==> src/rtl/stump_io_pkg.sv <==
// Shared definitions for the Stump memory-mapped I/O port: register offsets,
// status bit positions, FIFO reset values and the sticky-flag helper.
package stump_io_pkg;

  typedef enum logic {
    IO_DATA   = 1'b0,
    IO_STATUS = 1'b1
  } io_reg_e;

  localparam int unsigned ST_TX_FULL  = 32'd0;
  localparam int unsigned ST_TX_EMPTY = 32'd1;
  localparam int unsigned ST_RX_FULL  = 32'd2;
  localparam int unsigned ST_RX_EMPTY = 32'd3;
  localparam int unsigned ST_TX_OVR   = 32'd4;
  localparam int unsigned ST_RX_UDR   = 32'd5;
  localparam int unsigned ST_TX_CNT   = 32'd8;
  localparam int unsigned ST_RX_CNT   = 32'd12;

  localparam logic [15:0] FIFO_RST_DATA = 16'h0000;
  localparam logic [15:0] STATUS_RST    = 16'h0000;

  // Set has priority over write-1-to-clear.
  function automatic logic sticky_next(input logic cur, input logic set, input logic clr);
    return set | (cur & ~clr);
  endfunction

endpackage

==> src/rtl/stump_io_fifo.sv <==
// Synchronous FIFO without fall-through: full/empty come from the count at the
// start of the cycle, so a push into a full FIFO is refused even when popping.
module stump_io_fifo
  import stump_io_pkg::*;
#(
  parameter int WIDTH = 16,
  parameter int DEPTH = 4
) (
  input  logic                   clk,
  input  logic                   rst,
  input  logic                   push,
  input  logic                   pop,
  input  logic [WIDTH-1:0]       din,
  output logic [WIDTH-1:0]       head,
  output logic                   full,
  output logic                   empty,
  output logic [$clog2(DEPTH):0] count
);

  localparam int PW = $clog2(DEPTH);
  localparam int CW = PW + 1;
  localparam logic [PW-1:0] PTR_ONE  = PW'(1);
  localparam logic [CW-1:0] CNT_ONE  = CW'(1);
  localparam logic [CW-1:0] CNT_FULL = CW'(DEPTH);

  logic [WIDTH-1:0] mem_r [DEPTH];
  logic [PW-1:0]    wr_ptr_r;
  logic [PW-1:0]    rd_ptr_r;
  logic [CW-1:0]    count_r;
  logic             do_push_s;
  logic             do_pop_s;

  assign full      = (count_r == CNT_FULL);
  assign empty     = (count_r == {CW{1'b0}});
  assign count     = count_r;
  assign do_push_s = push & ~full;
  assign do_pop_s  = pop & ~empty;
  assign head      = empty ? FIFO_RST_DATA[WIDTH-1:0] : mem_r[rd_ptr_r];

  // Storage array; contents are don't-care while the FIFO is empty.
  always_ff @(posedge clk) begin
    if (!rst && do_push_s) begin
      mem_r[wr_ptr_r] <= din;
    end
  end

  // Pointer and occupancy bookkeeping.
  always_ff @(posedge clk) begin
    if (rst) begin
      wr_ptr_r <= {PW{1'b0}};
      rd_ptr_r <= {PW{1'b0}};
      count_r  <= {CW{1'b0}};
    end else begin
      if (do_push_s) begin
        wr_ptr_r <= wr_ptr_r + PTR_ONE;
      end
      if (do_pop_s) begin
        rd_ptr_r <= rd_ptr_r + PTR_ONE;
      end
      case ({do_push_s, do_pop_s})
        2'b10:   count_r <= count_r + CNT_ONE;
        2'b01:   count_r <= count_r - CNT_ONE;
        default: count_r <= count_r;
      endcase
    end
  end

endmodule

==> src/rtl/stump_io_port.sv <==
// Stump memory-mapped I/O port: DATA/STATUS window, TX and RX FIFOs.
// Optional sticky error flags are enabled by defining STUMP_IO_STICKY_ERR_EN.
module stump_io_port
  import stump_io_pkg::*;
#(
  parameter logic [15:0] BASE_ADDR = 16'hFF00,
  parameter int          DEPTH     = 4
) (
  input  logic        clk,
  input  logic        rst,
  input  logic [15:0] address,
  input  logic [15:0] data_out,
  input  logic        mem_wen,
  input  logic        mem_ren,
  output logic        io_sel,
  output logic [15:0] io_rdata,
  output logic [15:0] tx_data,
  output logic        tx_valid,
  input  logic        tx_ready,
  input  logic [15:0] rx_data,
  input  logic        rx_valid,
  output logic        rx_ready
);

  localparam int CW = $clog2(DEPTH) + 1;

  logic          tx_wr_s;
  logic          rx_rd_s;
  logic          tx_full_s;
  logic          tx_empty_s;
  logic          rx_full_s;
  logic          rx_empty_s;
  logic [CW-1:0] tx_count_s;
  logic [CW-1:0] rx_count_s;
  logic [15:0]   rx_head_s;
  logic [15:0]   status_s;
  logic [1:0]    sticky_s;
  logic          ready_en_r;

  assign io_sel = (address[15:1] == BASE_ADDR[15:1]);
  // A combined write+read is treated as a write only; the read never pops.
  assign tx_wr_s = io_sel & mem_wen & (address[0] == IO_DATA);
  assign rx_rd_s = io_sel & mem_ren & ~mem_wen & (address[0] == IO_DATA);

  assign tx_valid = ~tx_empty_s & ~rst;
  assign rx_ready = ready_en_r & ~rst & ~rx_full_s;

  // Holds off the source for the first cycle after reset.
  always_ff @(posedge clk) begin
    if (rst) begin
      ready_en_r <= 1'b0;
    end else begin
      ready_en_r <= 1'b1;
    end
  end

  stump_io_fifo #(
    .WIDTH (16),
    .DEPTH (DEPTH)
  ) u_tx_fifo (
    .clk   (clk),
    .rst   (rst),
    .push  (tx_wr_s),
    .pop   (tx_valid & tx_ready),
    .din   (data_out),
    .head  (tx_data),
    .full  (tx_full_s),
    .empty (tx_empty_s),
    .count (tx_count_s)
  );

  stump_io_fifo #(
    .WIDTH (16),
    .DEPTH (DEPTH)
  ) u_rx_fifo (
    .clk   (clk),
    .rst   (rst),
    .push  (rx_valid & rx_ready),
    .pop   (rx_rd_s),
    .din   (rx_data),
    .head  (rx_head_s),
    .full  (rx_full_s),
    .empty (rx_empty_s),
    .count (rx_count_s)
  );

`ifdef STUMP_IO_STICKY_ERR_EN
  logic tx_ovr_r;
  logic rx_udr_r;
  logic stat_wr_s;

  assign stat_wr_s = io_sel & mem_wen & (address[0] == IO_STATUS);

  // Error flags: set on dropped write / empty read, cleared by STATUS write-1.
  always_ff @(posedge clk) begin
    if (rst) begin
      tx_ovr_r <= 1'b0;
      rx_udr_r <= 1'b0;
    end else begin
      tx_ovr_r <= sticky_next(tx_ovr_r, tx_wr_s & tx_full_s, stat_wr_s & data_out[ST_TX_OVR]);
      rx_udr_r <= sticky_next(rx_udr_r, rx_rd_s & rx_empty_s, stat_wr_s & data_out[ST_RX_UDR]);
    end
  end

  assign sticky_s = {rx_udr_r, tx_ovr_r};
`else
  assign sticky_s = 2'b00;
`endif

  // Status word assembly.
  always_comb begin
    status_s                  = STATUS_RST;
    status_s[ST_TX_FULL]      = tx_full_s;
    status_s[ST_TX_EMPTY]     = tx_empty_s;
    status_s[ST_RX_FULL]      = rx_full_s;
    status_s[ST_RX_EMPTY]     = rx_empty_s;
    status_s[ST_TX_OVR]       = sticky_s[0];
    status_s[ST_RX_UDR]       = sticky_s[1];
    status_s[ST_TX_CNT +: 4]  = 4'(tx_count_s);
    status_s[ST_RX_CNT +: 4]  = 4'(rx_count_s);
  end

  // CPU read mux, combinational in the access cycle.
  always_comb begin
    io_rdata = 16'h0000;
    if (io_sel && mem_ren) begin
      case (io_reg_e'(address[0]))
        IO_DATA:   io_rdata = rx_head_s;
        IO_STATUS: io_rdata = status_s;
        default:   io_rdata = 16'h0000;
      endcase
    end else begin
      io_rdata = 16'h0000;
    end
  end

endmodule

==> config.mk <==
export PLATFORM = ihp-sg13g2
export DESIGN_NAME = stump_io_port
export DESIGN_NICKNAME = d
export VERILOG_FILES = /design/src/rtl/stump_io_pkg.sv /design/src/rtl/stump_io_fifo.sv /design/src/rtl/stump_io_port.sv
export SDC_FILE = /design/constraint.sdc
export NUM_CORES = 1
export LEC_CHECK = 0
export BUFFER_PORTS_ARGS = -buffer_cell sg13g2_buf_2
export CORE_AREA = 18 18 207 210
export DETAILED_ROUTE_END_ITERATION = 16
export DIE_AREA = 0 0 225 228
export GPL_TIMING_DRIVEN = 0
export PLACE_DENSITY_LB_ADDON = 0.3
export SETUP_SLACK_MARGIN = 0.15
export SKIP_CTS_REPAIR_TIMING = 1
export SLEW_MARGIN = 0
export SYNTH_ARGS = -nofsm -noshare
export SYNTH_HDL_FRONTEND = slang
export SYNTH_SLANG_ARGS = --single-unit
==> constraint.sdc <==
create_clock -name clk -period 4.1 [get_ports clk]
set_clock_uncertainty 0.1 [all_clocks]
set_input_delay 0.82 -clock clk [delete_from_list [all_inputs] [get_ports clk]]
set_output_delay 0.82 -clock clk [all_outputs]
set_load 0.005 [all_outputs]
==> ihp-sg13g2_excerpts/config.mk <==
# From ihp-sg13g2/config.mk (excerpt)
# A value set with ?= is a default, which the design's own settings replace.
export DONT_USE_CELLS += \
sg13g2_lgcp_1 \
sg13g2_sighold \
sg13g2_slgcp_1 \
sg13g2_dfrbp_2
export IO_PLACER_V ?= Metal2
export IO_PLACER_H ?= Metal3
export MIN_ROUTING_LAYER    ?= Metal2
export MAX_ROUTING_LAYER    ?= Metal5
==> ihp-sg13g2_excerpts/tech.lef <==
# From ihp-sg13g2/lef/sg13g2_tech.lef (excerpt)
LAYER Metal2
  TYPE ROUTING ;
  DIRECTION VERTICAL ;
  PITCH 0.48 ;
  WIDTH 0.20 ;
END Metal2
LAYER Metal3
  TYPE ROUTING ;
  DIRECTION HORIZONTAL ;
  PITCH 0.42 ;
  WIDTH 0.20 ;
END Metal3
LAYER Metal4
  TYPE ROUTING ;
  DIRECTION VERTICAL ;
  PITCH 0.48 ;
  WIDTH 0.20 ;
END Metal4
LAYER Metal5
  TYPE ROUTING ;
  DIRECTION HORIZONTAL ;
  PITCH 0.42 ;
  WIDTH 0.20 ;
END Metal5
# From ihp-sg13g2/lef/sg13g2_stdcell.lef (excerpt)
SITE CoreSite
  CLASS CORE ;
  SIZE 0.48 BY 3.78 ;
END CoreSite
==> ihp-sg13g2_excerpts/setRC.tcl <==
# From ihp-sg13g2/setRC.tcl (excerpt)
# Resistance in kohm and capacitance in pF, per um of wire. Final timing uses extracted values instead.
set_layer_rc -layer Metal2 -resistance 2.53519E-03 -capacitance 1.69121E-04
set_layer_rc -layer Metal3 -resistance 1.54329E-03 -capacitance 1.82832E-04
set_layer_rc -layer Metal4 -resistance 6.31424E-04 -capacitance 1.66454E-04
set_layer_rc -layer Metal5 -resistance 6.84051E-04 -capacitance 8.57431E-05
set_wire_rc -signal -resistance 2.07259E-03 -capacitance 1.73072E-04
set_wire_rc -clock -resistance 2.48603E-03 -capacitance 1.44812E-04
==> ihp-sg13g2_excerpts/cells.lib <==
/* An excerpt, not the whole library; the values are those that the flow read. Cells: for some kinds
   of gate, the type with the most total area after synthesis of run 1. Some cells of the worst
   setup path after synthesis of run 1 are included. Some of that path's arcs have their delay
   table, with only the index points near the path's slews and loads. Of an arc's conditions, only
   those that set its delay on the path are kept. Other cells, attributes and tables are omitted. */
/* ihp-sg13g2/lib/sg13g2_stdcell_typ_1p20V_25C.lib */
library (sg13g2_stdcell_typ_1p20V_25C) {
  delay_model : table_lookup;
  capacitive_load_unit (1,pf);
  leakage_power_unit : "1pW";
  time_unit : "1ns";
  voltage_unit : "1V";
  input_threshold_pct_fall : 50;
  input_threshold_pct_rise : 50;
  nom_temperature : 25;
  nom_voltage : 1.2;
  output_threshold_pct_fall : 50;
  output_threshold_pct_rise : 50;
  slew_lower_threshold_pct_fall : 20;
  slew_lower_threshold_pct_rise : 20;
  slew_upper_threshold_pct_fall : 80;
  slew_upper_threshold_pct_rise : 80;
  operating_conditions (sg13g2_stdcell_typ_1p20V_25C) {
    process : 1;
    temperature : 25;
    voltage : 1.2;
  }
  lu_table_template (TIMING_DELAY_7x7ds1) {
    variable_1 : input_net_transition;
    variable_2 : total_output_net_capacitance;
  }
  cell (sg13g2_a22oi_1) {
    area : 10.8486;
    pin (Y) {
      direction : "output";
      function : "!((A1*A2)+(B1*B2))";
      timing () {
        related_pin : "B2";
        timing_sense : negative_unate;
        timing_type : combinational;
        when : "(A1 * !A2)";
        cell_fall (TIMING_DELAY_7x7ds1) {
          index_1 ("0.0966, 0.174");
          index_2 ("0.001, 0.0234");
          values ( \
            "0.0598503, 0.170419", \
            "0.0741788, 0.206527" \
          );
        }
      }
    }
    pin (A1) {
      direction : "input";
      capacitance : 0.00310361;
      rise_capacitance : 0.00308057;
      fall_capacitance : 0.00312665;
    }
    pin (A2) {
      direction : "input";
      capacitance : 0.00309569;
      rise_capacitance : 0.00314706;
      fall_capacitance : 0.00304433;
    }
    pin (B1) {
      direction : "input";
      capacitance : 0.00303787;
      rise_capacitance : 0.00317505;
      fall_capacitance : 0.0029007;
    }
    pin (B2) {
      direction : "input";
      capacitance : 0.00301539;
      rise_capacitance : 0.00307879;
      fall_capacitance : 0.002952;
    }
  }
  cell (sg13g2_buf_1) {
    area : 7.2576;
    pin (X) {
      direction : "output";
      function : "A";
      timing () {
        related_pin : "A";
        timing_sense : positive_unate;
        timing_type : combinational;
        cell_rise (TIMING_DELAY_7x7ds1) {
          index_1 ("0.0966, 0.174, 0.3294");
          index_2 ("0.0234, 0.039, 0.0648");
          values ( \
            "0.149228, 0.192875, 0.26469", \
            "0.170779, 0.214343, 0.286279", \
            "0.202704, 0.246186, 0.317797" \
          );
        }
      }
    }
    pin (A) {
      direction : "input";
      capacitance : 0.00226339;
      rise_capacitance : 0.00229273;
      fall_capacitance : 0.00223405;
    }
  }
  cell (sg13g2_buf_8) {
    area : 23.5872;
    cell_leakage_power : 692.69;
    pin (X) {
      direction : "output";
      function : "A";
    }
    pin (A) {
      direction : "input";
      capacitance : 0.00856578;
      rise_capacitance : 0.00870885;
      fall_capacitance : 0.00842272;
    }
  }
  cell (sg13g2_dfrbpq_1) {
    area : 48.9888;
    cell_leakage_power : 510.516;
    pin (Q) {
      direction : "output";
      function : "IQ";
    }
    pin (CLK) {
      direction : "input";
      capacitance : 0.00276968;
      rise_capacitance : 0.00296935;
      fall_capacitance : 0.00253673;
    }
    pin (D) {
      direction : "input";
      capacitance : 0.00141962;
      rise_capacitance : 0.00140953;
      fall_capacitance : 0.00142972;
    }
    pin (RESET_B) {
      direction : "input";
      capacitance : 0.00508666;
      rise_capacitance : 0.00509659;
      fall_capacitance : 0.00507838;
    }
    ff (IQ,IQN) {
      clear : "RESET_B'";
      clocked_on : "CLK";
      next_state : "D";
    }
  }
  cell (sg13g2_inv_1) {
    area : 5.4432;
    pin (Y) {
      direction : "output";
      function : "!(A)";
      timing () {
        related_pin : "A";
        timing_sense : negative_unate;
        timing_type : combinational;
        cell_rise (TIMING_DELAY_7x7ds1) {
          index_1 ("0.0186, 0.0966");
          index_2 ("0.001, 0.0234");
          values ( \
            "0.0205647, 0.0848969", \
            "0.0398334, 0.127379" \
          );
        }
      }
    }
    pin (A) {
      direction : "input";
      capacitance : 0.00286745;
      rise_capacitance : 0.0029192;
      fall_capacitance : 0.00281571;
    }
  }
  cell (sg13g2_mux2_1) {
    area : 18.144;
    cell_leakage_power : 246.339;
    pin (X) {
      direction : "output";
      function : "(!S*A0)+(S*A1)";
    }
    pin (A0) {
      direction : "input";
      capacitance : 0.00278055;
      rise_capacitance : 0.00282301;
      fall_capacitance : 0.00273808;
    }
    pin (A1) {
      direction : "input";
      capacitance : 0.00288461;
      rise_capacitance : 0.0029269;
      fall_capacitance : 0.00284232;
    }
    pin (S) {
      direction : "input";
      capacitance : 0.00505031;
      rise_capacitance : 0.00509659;
      fall_capacitance : 0.00500403;
    }
  }
  cell (sg13g2_nand4_1) {
    area : 10.8864;
    pin (Y) {
      direction : "output";
      function : "!(A*B*C*D)";
      timing () {
        related_pin : "D";
        timing_sense : negative_unate;
        timing_type : combinational;
        cell_fall (TIMING_DELAY_7x7ds1) {
          index_1 ("0.0186, 0.0966");
          index_2 ("0.001, 0.0234");
          values ( \
            "0.0829563, 0.26089", \
            "0.108794, 0.289985" \
          );
        }
      }
    }
    pin (A) {
      direction : "input";
      capacitance : 0.00287103;
      rise_capacitance : 0.00290247;
      fall_capacitance : 0.00283958;
    }
    pin (B) {
      direction : "input";
      capacitance : 0.00301034;
      rise_capacitance : 0.00310698;
      fall_capacitance : 0.00291369;
    }
    pin (C) {
      direction : "input";
      capacitance : 0.00302907;
      rise_capacitance : 0.00313842;
      fall_capacitance : 0.00291972;
    }
    pin (D) {
      direction : "input";
      capacitance : 0.00299934;
      rise_capacitance : 0.00312127;
      fall_capacitance : 0.00287742;
    }
  }
  cell (sg13g2_nor2b_1) {
    area : 9.072;
    cell_leakage_power : 130.258;
    pin (Y) {
      direction : "output";
      function : "!(A+!B_N)";
    }
    pin (A) {
      direction : "input";
      capacitance : 0.00292348;
      rise_capacitance : 0.00299738;
      fall_capacitance : 0.00284958;
    }
    pin (B_N) {
      direction : "input";
      capacitance : 0.00226593;
      rise_capacitance : 0.00229613;
      fall_capacitance : 0.00223574;
    }
  }
  cell (sg13g2_nor3_2) {
    area : 16.3296;
    pin (Y) {
      direction : "output";
      function : "!(A+B+C)";
      timing () {
        related_pin : "C";
        timing_sense : negative_unate;
        timing_type : combinational;
        cell_rise (TIMING_DELAY_7x7ds1) {
          index_1 ("0.0186, 0.0966");
          index_2 ("0.001, 0.0468, 0.078");
          values ( \
            "0.0462979, 0.253526, 0.390759", \
            "0.0695274, 0.282839, 0.420789" \
          );
        }
      }
    }
    pin (A) {
      direction : "input";
      capacitance : 0.00575969;
      rise_capacitance : 0.00569391;
      fall_capacitance : 0.00582547;
    }
    pin (B) {
      direction : "input";
      capacitance : 0.0057518;
      rise_capacitance : 0.00575015;
      fall_capacitance : 0.00575344;
    }
    pin (C) {
      direction : "input";
      capacitance : 0.00557185;
      rise_capacitance : 0.00574315;
      fall_capacitance : 0.00540054;
    }
  }
}
* Use of the excerpt's cells after synthesis of run 1
** Cells by type
- dfrbpq_1 :: number 147, area 7201.4 um^2
- mux2_1 :: number 124, area 2249.9 um^2
- nor2b_1 :: number 19, area 172.4 um^2
- buf_8 :: number 5, area 117.9 um^2
- buf_1 :: number 15, area 108.9 um^2
- inv_1 :: number 20, area 108.9 um^2
- a22oi_1 :: number 8, area 86.8 um^2
- nand4_1 :: number 5, area 54.4 um^2
- nor3_2 :: number 1, area 16.3 um^2
- types not in the excerpt (27) :: number 149, area 2591.0 um^2
- all cells :: number 493, area 12707.8 um^2

* Worst setup path after synthesis of run 1, arc by arc
No wires, ideal clock.
** Launch
- Kind :: input -> output
- Arrival at the input port :: 0.8200 ns
** Arc by arc
- nand4_1 :: timing arc D -> Y, transitions rise -> fall, input slew 0.0000 ns, fanout 3, load capacitance 0.0082 pF, cell delay 0.1337 ns, output arrival 0.9537 ns
- or3_1 :: timing arc B -> X, transitions fall -> fall, input slew 0.1251 ns, fanout 1, load capacitance 0.0054 pF, cell delay 0.1789 ns, output arrival 1.1325 ns
- nor3_2 :: timing arc C -> Y, transitions fall -> rise, input slew 0.0423 ns, fanout 7, load capacitance 0.0208 pF, cell delay 0.1436 ns, output arrival 1.2761 ns
- buf_1 :: timing arc A -> X, transitions rise -> rise, input slew 0.1745 ns, fanout 10, load capacitance 0.0273 pF, cell delay 0.1817 ns, output arrival 1.4578 ns
- a22oi_1 :: timing arc B2 -> Y, transitions rise -> fall, input slew 0.1202 ns, fanout 1, load capacitance 0.0028 pF, cell delay 0.0737 ns, output arrival 1.5316 ns
- inv_1 :: timing arc A -> Y, transitions fall -> rise, input slew 0.0631 ns, fanout 1, load capacitance 0.0050 pF, cell delay 0.0454 ns, output arrival 1.5770 ns
** At the end point
- Data arrival time :: 1.5770 ns
- Data required time :: 3.1800 ns
- Path slack :: 1.6030 ns

==> flow_summary_export.csv, run 1 <==
group,metric,value,unit
route,antenna_left,0,
pwr,powerDensity,239,nW/um^2
clock_tree,worstSkewPairLatency,0.37,ns
layout,fin_nets,852,
layout,multi_input_area,4900,um^2
global_routing,grt_use_total,0.0604,
timing,rsz0062_at_grt,"no",
setup_path,crit_required,3.18,ns
place,dpl.hpwl,16.9,mm
hold_path,hold_class,"reg -> reg",
setup_path,worst-path-max-fanout,8,
floorplan,core-area,35700,um^2
floorplan,rows,50,
place,portBuffers,88,
clock_tree,htree_levels,5,
setup_path,path_cells,"buf_2 > nor2b_1 > nand4_1 > nor3_2 > buf_1 > buf_1 > nand2_1 > nand2_1 > buf_2",
clock_tree,cts_tree,"built",
place,post-place-cells,747,
floorplan,design.portCount,89,
route,route.detailed.drc,0,
timing,slew_violations,0,
logic_synthesis,yosysSeqAreaShare,0.567,
place,gp_congestion,0.486,
layout,syn2layout_area_growth,28.2,%
logic_synthesis,netlist_instances,493,
clock_tree,numCtsBuffers,49,
setup_path,worstSetupPathType,"in -> out",
pwr,power_switching,595,uW
timing,clock.fmax,318,MHz
timing,period_share,0.766,
layout,seqCellArea,7200,um^2
clock_tree,clkTransAtPathRegs,0.02,ns
timing,worst_pin_slew,0.445,ns
pwr,clock_power_share,0.432,
floorplan,die_area,51300,um^2
timing,relSlewSlack,0.823,
timing,fin_hold_ws,0.214,ns
global_routing,grt_max_degree,17,
clock_tree,cts_sinks,147,
timing,final.setup.tns,0,ns
logic_synthesis,ys_warn_count,1,
clock_tree,cts_root_buf,"buf_8",
layout,n_antenna_cell,0,
global_routing,grt.overflow.total,0,
floorplan,n_tap_cell,0,
logic_synthesis,synth.avg_cell_area,25.8,um^2
route,firstDrtPassIters,4,
setup_path,arrival,2.22,ns
global_routing,grt_first_pass_wirelength,34.6,mm
logic_synthesis,syn_area,12700,um^2
layout,fillers,2054,
setup_path,cp-end-kind,"primary output",
route,wl_per_cell,28.0,um
floorplan,dieHeight,228,um
setup_path,rrSetupSlack,2.24,ns
setup_path,critPathMaxStageDelay,0.28,ns
status,outcome,"complete, but fails checks",
route,wl,22.7,mm
floorplan,die_x,225,um
global_routing,first_global_vias,4885,
clock_tree,clockBufferDepth,3,
route,vias_per_cell,5.42,
setup_path,startpoint_type,"input pin",
pwr,power.total,3.89,mW
timing,finalHoldViolations,0,
layout,instances_no_fill,809,
floorplan,start_util,0.356,
logic_synthesis,ys.flop_type,"dfrbpq_1",
logic_synthesis,synth_cell_types,36,
status,failed_checks,"max-fanout violations",
pwr,pwr-share-seq,0.532,
pwr,power.internal,3.29,mW
global_routing,antenna_found_initial,0,
pwr,comb_power_share,0.036,
route,dr_total_vias,4383,
pwr,swShare,0.153,
pwr,vdd.ir_drop.worst,0.00372,V
pwr,power.leakage,1320,nW
run,max-cap-violations,0,
timing,setup_viol,0,
logic_synthesis,ys_seq_elements,147,
timing,drv_fanout,1,
timing,min_period,3.14,ns
layout,drive_gt1_frac,0.218,
setup_path,cp_slowest_cell,"nor3_2",
route,drt_iter0_markers,173,
-- state kept, by name (all words and copies together) (netlist names), named ones only --
name and flops:
u_rx_fifo.mem_r 64, u_tx_fifo.mem_r 64, u_rx_fifo.count 3, u_tx_fifo.count 3, u_rx_fifo.rd_ptr_r 2, u_rx_fifo.wr_ptr_r 2
u_tx_fifo.rd_ptr_r 2, u_tx_fifo.wr_ptr_r 2, ready_en_r 1
-- logic make-up after synthesis --
kind of cell	count (synthesis)	synth area share
other cells	1	0.000571
buf+inv	56	0.0470
mux	165	0.287
compound gates	22	0.0181
flops	147	0.567
xor+xnor	8	0.00914
simple gates	94	0.0714
-- cell usage in the layout (no fill, tap or decap), drive strengths merged, types with 2 or more instances in the layout --
master,Yosys,routed
and2,9,9
inv,20,33
buf,36,193
mux4,32,32
a221oi,2,2
a21oi,8,8
xnor2,7,7
o21ai,4,4
and3,2,2
dfrbpq,147,147
or2,2,2
nor3,4,4
mux2,133,133
nor2b,21,21
or4,2,2
nor2,21,21
nor4,5,5
or3,2,2
a22oi,8,8
tiehi,1,147
nand4,5,5
nand3b,3,3
nand3,6,6
nand2,11,11
-- path summary, 6_finish.rpt --
path	start	endpoint	cells past startpoint
setup reg to reg	u_tx_fifo.count[1]	u_tx_fifo.mem_r[3][11]	11
hold / removal	u_rx_fifo.mem_r[3][4]	u_rx_fifo.mem_r[3][4]	1
hold reg to reg	u_rx_fifo.mem_r[3][4]	u_rx_fifo.mem_r[3][4]	1
setup / recovery	address[14]	io_rdata[2]	9
-- power groups by stage --
stage               sequential [mW]  clock, mW  combinational [mW]
global route                   2.08       1.77               0.153
CTS                            2.07       1.69               0.138
global placement               2.09          0               0.135
detailed placement             2.09          0               0.137
floorplan                      2.08          0              0.0977
finish                         2.07       1.68               0.139
-- metrics by stage --
stage                      util  cell area, um^2  worst slack, ns
after floorplan               -            13800             1.60
after global placement    0.409            14600             1.06
after detailed placement  0.413            14700            0.961
after CTS                 0.457            16300            0.952
after global routing      0.457            16300            0.823
final                     0.457            16300            0.959
-- worst max-delay path: cells and delay by family --
family	cells	cell delay, ns
buffers and inverters	4	0.62
AND/OR/NAND/NOR	5	0.79
-- cell usage after synthesis, drive strengths merged, types with 3 or more instances --
| master | n | area, um^2 |
|---|---|---|
| dfrbpq | 147 | 7200 |
| mux2 | 133 | 2430 |
| buf | 36 | 488 |
| mux4 | 32 | 1220 |
| nor2 | 21 | 156 |
| nor2b | 21 | 198 |
| inv | 20 | 109 |
| nand2 | 11 | 79.8 |
| and2 | 9 | 81.6 |
| a21oi | 8 | 78.0 |
| a22oi | 8 | 86.8 |
| xnor2 | 7 | 102 |
| nand3 | 6 | 54.4 |
| nand4 | 5 | 54.4 |
| nor4 | 5 | 87.1 |
| nor3 | 4 | 43.5 |
| o21ai | 4 | 36.3 |
| nand3b | 3 | 38.1 |
-- cell type report --
cell class | instances | share of cell area
flip-flops and latches | 147 | 0.442
multi-input cells | 289 | 0.301
clock buffers | 49 | 0.0924
tie cells | 147 | 0.0655
repair buffers | 108 | 0.0579
plain buffers | 36 | 0.0300
inverters | 20 | 0.00668
clock inverters | 13 | 0.00434
-- per-layer routing --
metal / vias to the layer above / routed length [um] / track usage
Metal5: - / 0 / 0
Metal4: 0 / 148 / 0
Metal3: 25 / 10300 / 0.0987
Metal2: 1952 / 12200 / 0.149
Metal1: 2406 / - / -
No activity file was read; power rests on OpenSTA's default activity.
==> run 2, diff against run 1 <==
==> constraint.sdc (replaced) <==
create_clock -name clk -period 2.9 [get_ports clk]
set_clock_uncertainty 0.1 [all_clocks]
set_input_delay 0.58 -clock clk [delete_from_list [all_inputs] [get_ports clk]]
set_output_delay 0.58 -clock clk [all_outputs]
set_load 0.005 [all_outputs]
==> run 2 against run 1 <==
Against the previous run: the run still ends with max-fanout violations unresolved; utilization about the same; total power is 41% higher; die area is the same; sequential share of layout area barely moved; setup slack got worse by 0.66 ns; count of clock-buffer cells in the layout is the same; non-clock buffer count is the same; worst hold slack is the same; highest routed layer unchanged.
==> flow_summary_export.csv, run 2 (synthesized netlist as in run 1, its figures left out) <==
group,metric,value,unit
timing,drv_fanout,1,
global_routing,grt.overflow.total,0,
timing,setup_viol,0,
setup_path,cp-end-kind,"primary output",
layout,instances_no_fill,809,
pwr,powerDensity,338,nW/um^2
timing,fin_hold_ws,0.214,ns
run,max-cap-violations,0,
setup_path,cp_slowest_cell,"buf_1",
global_routing,grt_max_degree,17,
clock_tree,worstSkewPairLatency,0.37,ns
clock_tree,clkTransAtPathRegs,0.03,ns
route,dr_total_vias,4381,
clock_tree,htree_levels,5,
route,wl_per_cell,28.0,um
clock_tree,cts_sinks,147,
layout,reg_top3,"u_rx_fifo.mem_r x64, u_tx_fifo.mem_r x64",
pwr,vdd.ir_drop.worst,0.00525,V
status,outcome,"complete, but fails checks",
layout,final_cell_mix,"dfrbpq_1, tiehi, mux2_1",
place,detailedPlace.worstSlack,0.241,ns
route,antenna_left,0,
timing,period_share,0.898,
setup_path,startpoint_type,"register",
route,vias_per_cell,5.42,
timing,rsz0062_at_grt,"no",
floorplan,die_area,51300,um^2
timing,clock.fmax,384,MHz
place,dpl.hpwl,16.9,mm
timing,worst_pin_slew,0.445,ns
global_routing,grt_first_pass_wirelength,34.6,mm
floorplan,n_tap_cell,0,
timing,relSlewSlack,0.823,
timing,final.setup.tns,0,ns
clock_tree,numCtsBuffers,49,
clock_tree,cts_tree,"built",
floorplan,start_util,0.356,
place,post-place-cells,747,
floorplan,dieHeight,228,um
floorplan,die_x,225,um
layout,fin_area,16300,um^2
place,portBuffers,88,
layout,fin_nets,852,
route,wl,22.7,mm
place,placed_area,14700,um^2
floorplan,rows,50,
global_routing,antenna_found_initial,0,
hold_path,hold_class,"reg -> reg",
global_routing,first_global_vias,4885,
floorplan,design.portCount,89,
timing,slew_violations,0,
setup_path,path_cells,"buf_1 > buf_2 > buf_1 > mux4_1 > nor2b_1 > buf_2",
floorplan,core-area,35700,um^2
pwr,power.leakage,1320,nW
route,drt_iter0_markers,174,
layout,syn2layout_area_growth,28.2,%
setup_path,arrival,1.92,ns
timing,min_period,2.60,ns
timing,finalHoldViolations,0,
timing,fin_ws,0.297,ns
route,firstDrtPassIters,4,
layout,drive_gt1_frac,0.219,
setup_path,crit_required,2.22,ns
clock_tree,clockBufferDepth,3,
layout,n_antenna_cell,0,
setup_path,worstSetupPathType,"reg -> out",
global_routing,grt_use_total,0.0604,
setup_path,critPathMaxStageDelay,0.38,ns
clock_tree,cts_root_buf,"buf_8",
place,gp_congestion,0.486,
setup_path,worst-path-max-fanout,8,
route,route.detailed.drc,0,
status,failed_checks,"max-fanout violations",
==> run 2: worst paths after layout <==
check,startpoint,endpoint,slack (ns),cells past startpoint
worst min-delay path,u_rx_fifo.mem_r[3][4],u_rx_fifo.mem_r[3][4],0.21,1
worst min register to register,u_rx_fifo.mem_r[3][4],u_rx_fifo.mem_r[3][4],0.21,1
worst max register to register,u_tx_fifo.count[1],u_tx_fifo.mem_r[3][11],1.04,11
worst max-delay path,register,tx_data[11],0.30,6
==> run 2: final cells by class <==
cell class	instances	area, um^2
Timing Repair Buffer	108	945
Buffer	36	488
Multi-Input combinational cell	289	4900
Sequential cell	147	7200
Clock inverter	13	70.8
Fill cell	2054	19400
Clock buffer	49	1500
Tie cell	147	1070
Inverter	20	109
==> run 2: worst max-delay path: cells and delay by family (launching register included) <==
kind	cells	cell delay, ns
flip-flops	1	0.16
AND/OR/NAND/NOR	1	0.09
multiplexers	1	0.32
buffers and inverters	4	0.98
==> run 2: per-stage QoR <==
stage / power, mW / util
after floorplan: 3.07 / -
after global placement: 3.14 / 0.409
after detailed placement: 3.14 / 0.413
after CTS: 5.52 / 0.457
after global routing: 5.65 / 0.457
final: 5.50 / 0.457
==> run 2: metal layers <==
| metal | vias up | share of wire | wire [um] | track usage |
|---|---|---|---|---|
| Metal4 | 0 | 0.0065 | 148 | 0 |
| Metal5 | - | 0 | 0 | 0 |
| Metal1 | 2406 | - | - | - |
| Metal3 | 25 | 0.46 | 10300 | 0.0987 |
| Metal2 | 1950 | 0.54 | 12200 | 0.149 |
==> run 2: power by group <==
part | internal [mW] | switching (mW)
Clock | 1.65 | 0.726
Sequential | 2.89 | 0.0360
Combinational | 0.118 | 0.0786
Total | 4.66 | 0.841
==> run 3, diff against run 2 <==
--- a/config.mk
+++ b/config.mk
@@ -6,11 +6,12 @@
 export NUM_CORES = 1
 export LEC_CHECK = 0
 export BUFFER_PORTS_ARGS = -buffer_cell sg13g2_buf_2
-export CORE_AREA = 18 18 207 210
+export CORE_AREA = 18 18 172 175
 export DETAILED_ROUTE_END_ITERATION = 16
-export DIE_AREA = 0 0 225 228
+export DIE_AREA = 0 0 190 193
 export GPL_TIMING_DRIVEN = 0
 export PLACE_DENSITY_LB_ADDON = 0.3
+export REMOVE_ABC_BUFFERS = 1
 export SETUP_SLACK_MARGIN = 0.15
 export SKIP_CTS_REPAIR_TIMING = 1
 export SLEW_MARGIN = 0
==> run 3 against run 2 <==
Against the previous run: the run still ends with max-fanout violations unresolved; worst hold slack improved by 0.00067 ns; via count fell by 0.11%; highest routed layer unchanged; clock power barely moved; design area fell by 2.2%; critical path depth rose by 2; first-iteration DRC count rose by 17%; routed wire length fell by 0.49%; largest power group unchanged; die area fell by 29%.
==> flow_summary_export.csv, run 3 (synthesized netlist as in run 1, its figures left out) <==
group,metric,value,unit
status,outcome,"complete, but fails checks",
status,failed_checks,"max-fanout violations",
pwr,powerDensity,345,nW/um^2
setup_path,timing.rr.end,"u_rx_fifo.mem_r[0][15]",
timing,relSlewSlack,0.823,
place,dpl.hpwl,16.8,mm
setup_path,rrSetupSlack,0.80,ns
setup_path,worstSetupPathType,"in -> out",
layout,syn2layout_area_growth,25.3,%
timing,clock.fmax,392,MHz
floorplan,die_area,36700,um^2
pwr,comb_power_share,0.036,
route,dr_total_vias,4376,
global_routing,grt_use_total,0.0841,
floorplan,design.portCount,89,
setup_path,reg2reg_depth,8,
floorplan,rows,41,
pwr,power_switching,832,uW
route,wl_per_cell,28.6,um
global_routing,grt.overflow.total,0,
clock_tree,cts_root_buf,"buf_8",
layout,fillers,1049,
floorplan,dieHeight,193,um
route,wl_metal3,8.98,mm
run,max-cap-violations,0,
clock_tree,worstSkewPairLatency,0.36,ns
clock_tree,cts_sinks,147,
route,antenna_left,0,
floorplan,start_util,0.534,
pwr,clock_power_share,0.430,
setup_path,crit_path_end,"io_rdata[0]",
global_routing,grt_max_degree,17,
global_routing,antenna_found_initial,0,
setup_path,arrival,1.87,ns
timing,finalHoldViolations,0,
pwr,power.leakage,610,nW
timing,fin_ws,0.347,ns
clock_tree,htree_levels,5,
floorplan,core-area,23800,um^2
setup_path,crit_required,2.22,ns
route,metal2_length,13.4,mm
layout,fin_util,0.669,
route,wl_metal4,157,um
route,vias_per_cell,5.55,
layout,final_cell_mix,"dfrbpq_1, tiehi, mux2_1",
route,drt_iter0_markers,203,
setup_path,cp-end-kind,"primary output",
pwr,swShare,0.152,
timing,rsz0062_at_grt,"no",
floorplan,die_x,190,um
place,gp_congestion,0.483,
hold_path,hold_class,"reg -> reg",
pwr,vdd.ir_drop.worst,0.00729,V
timing,final.setup.tns,0,ns
timing,worst_pin_slew,0.443,ns
timing,fin_hold_ws,0.214,ns
timing,min_period,2.55,ns
setup_path,startpoint,"address[14]",
layout,fin_nets,832,
pwr,pwr-share-seq,0.534,
layout,drive_gt1_frac,0.199,
place,detailedPlace.worstSlack,0.120,ns
place,portBuffers,88,
setup_path,worst-path-max-fanout,8,
clock_tree,cts_tree,"built",
global_routing,grt_first_pass_wirelength,34.5,mm
pwr,power.internal,4.65,mW
route,firstDrtPassIters,4,
clock_tree,numCtsBuffers,49,
route,route.detailed.drc,0,
floorplan,n_tap_cell,0,
timing,setup_viol,0,
timing,period_share,0.880,
timing,slew_violations,0,
layout,reg_top3,"u_rx_fifo.mem_r x64, u_tx_fifo.mem_r x64",
timing,drv_fanout,1,
layout,n_antenna_cell,0,
route,wl,22.6,mm
clock_tree,clkTransAtPathRegs,0.02,ns
pwr,power.total,5.49,mW
global_routing,first_global_vias,4826,
setup_path,startpoint_type,"input pin",
clock_tree,clockBufferDepth,3,
setup_path,reg2reg_from,"u_rx_fifo.count[0]",
-- run 3: cell count changes in the layout (fill, tap and decap cells not counted), sizes merged --
cell,previous run,this run
buf,193,173
-- run 3: worst min-delay path by stage --
stage,from,to,slack (ns),cells past startpoint
finish,u_rx_fifo.mem_r[2][13],u_rx_fifo.mem_r[2][13],0.21,1
global route,u_tx_fifo.mem_r[0][8],u_tx_fifo.mem_r[0][8],0.22,1
CTS,u_tx_fifo.mem_r[2][7],u_tx_fifo.mem_r[2][7],0.22,1
detailed placement,u_rx_fifo.mem_r[1][2],u_rx_fifo.mem_r[1][2],0.21,1
global placement,u_rx_fifo.rd_ptr_r[1],register,0.20,2
floorplan,u_rx_fifo.rd_ptr_r[1],register,0.18,2
-- run 3: worst max-delay path, cell delays in order --
cell and delay (ns):
buf_2 0.06, nor2b_1 0.09, nand4_1 0.24, nor4_2 0.28, buf_1 0.27, nand3_1 0.18
nand2_1 0.08, buf_2 0.09
-- run 3: power by group through the flow --
| stage | combinational [mW] | clock (mW) | sequential, mW |
|---|---|---|---|
| after floorplan | 0.134 | 0 | 2.94 |
| after global placement | 0.183 | 0 | 2.94 |
| after detailed placement | 0.190 | 0 | 2.95 |
| after CTS | 0.192 | 2.38 | 2.93 |
| after global routing | 0.215 | 2.49 | 2.94 |
| final | 0.196 | 2.36 | 2.93 |
-- run 3: layer usage --
layer   vias up  share of wire  GRT usage
Metal2     1982           0.59      0.229
Metal3       26           0.40      0.121
Metal1     2368              -          -
Metal5        -              0          0
Metal4        0         0.0070          0
-- run 3: per-stage QoR --
stage,instances,cell area [um^2]
after floorplan,603,13300
after global placement,691,14100
after detailed placement,727,14300
after CTS,789,15900
after global routing,789,15900
final,789,15900
-- run 3: final cells by class --
type	count	area (um^2)	area share
Tie cell	147	1070	0.0670
Clock inverter	13	70.8	0.00444
Inverter	20	109	0.00684
Multi-Input combinational cell	289	4910	0.308
Clock buffer	49	1500	0.0944
Sequential cell	147	7200	0.452
Timing Repair Buffer	124	1060	0.0666
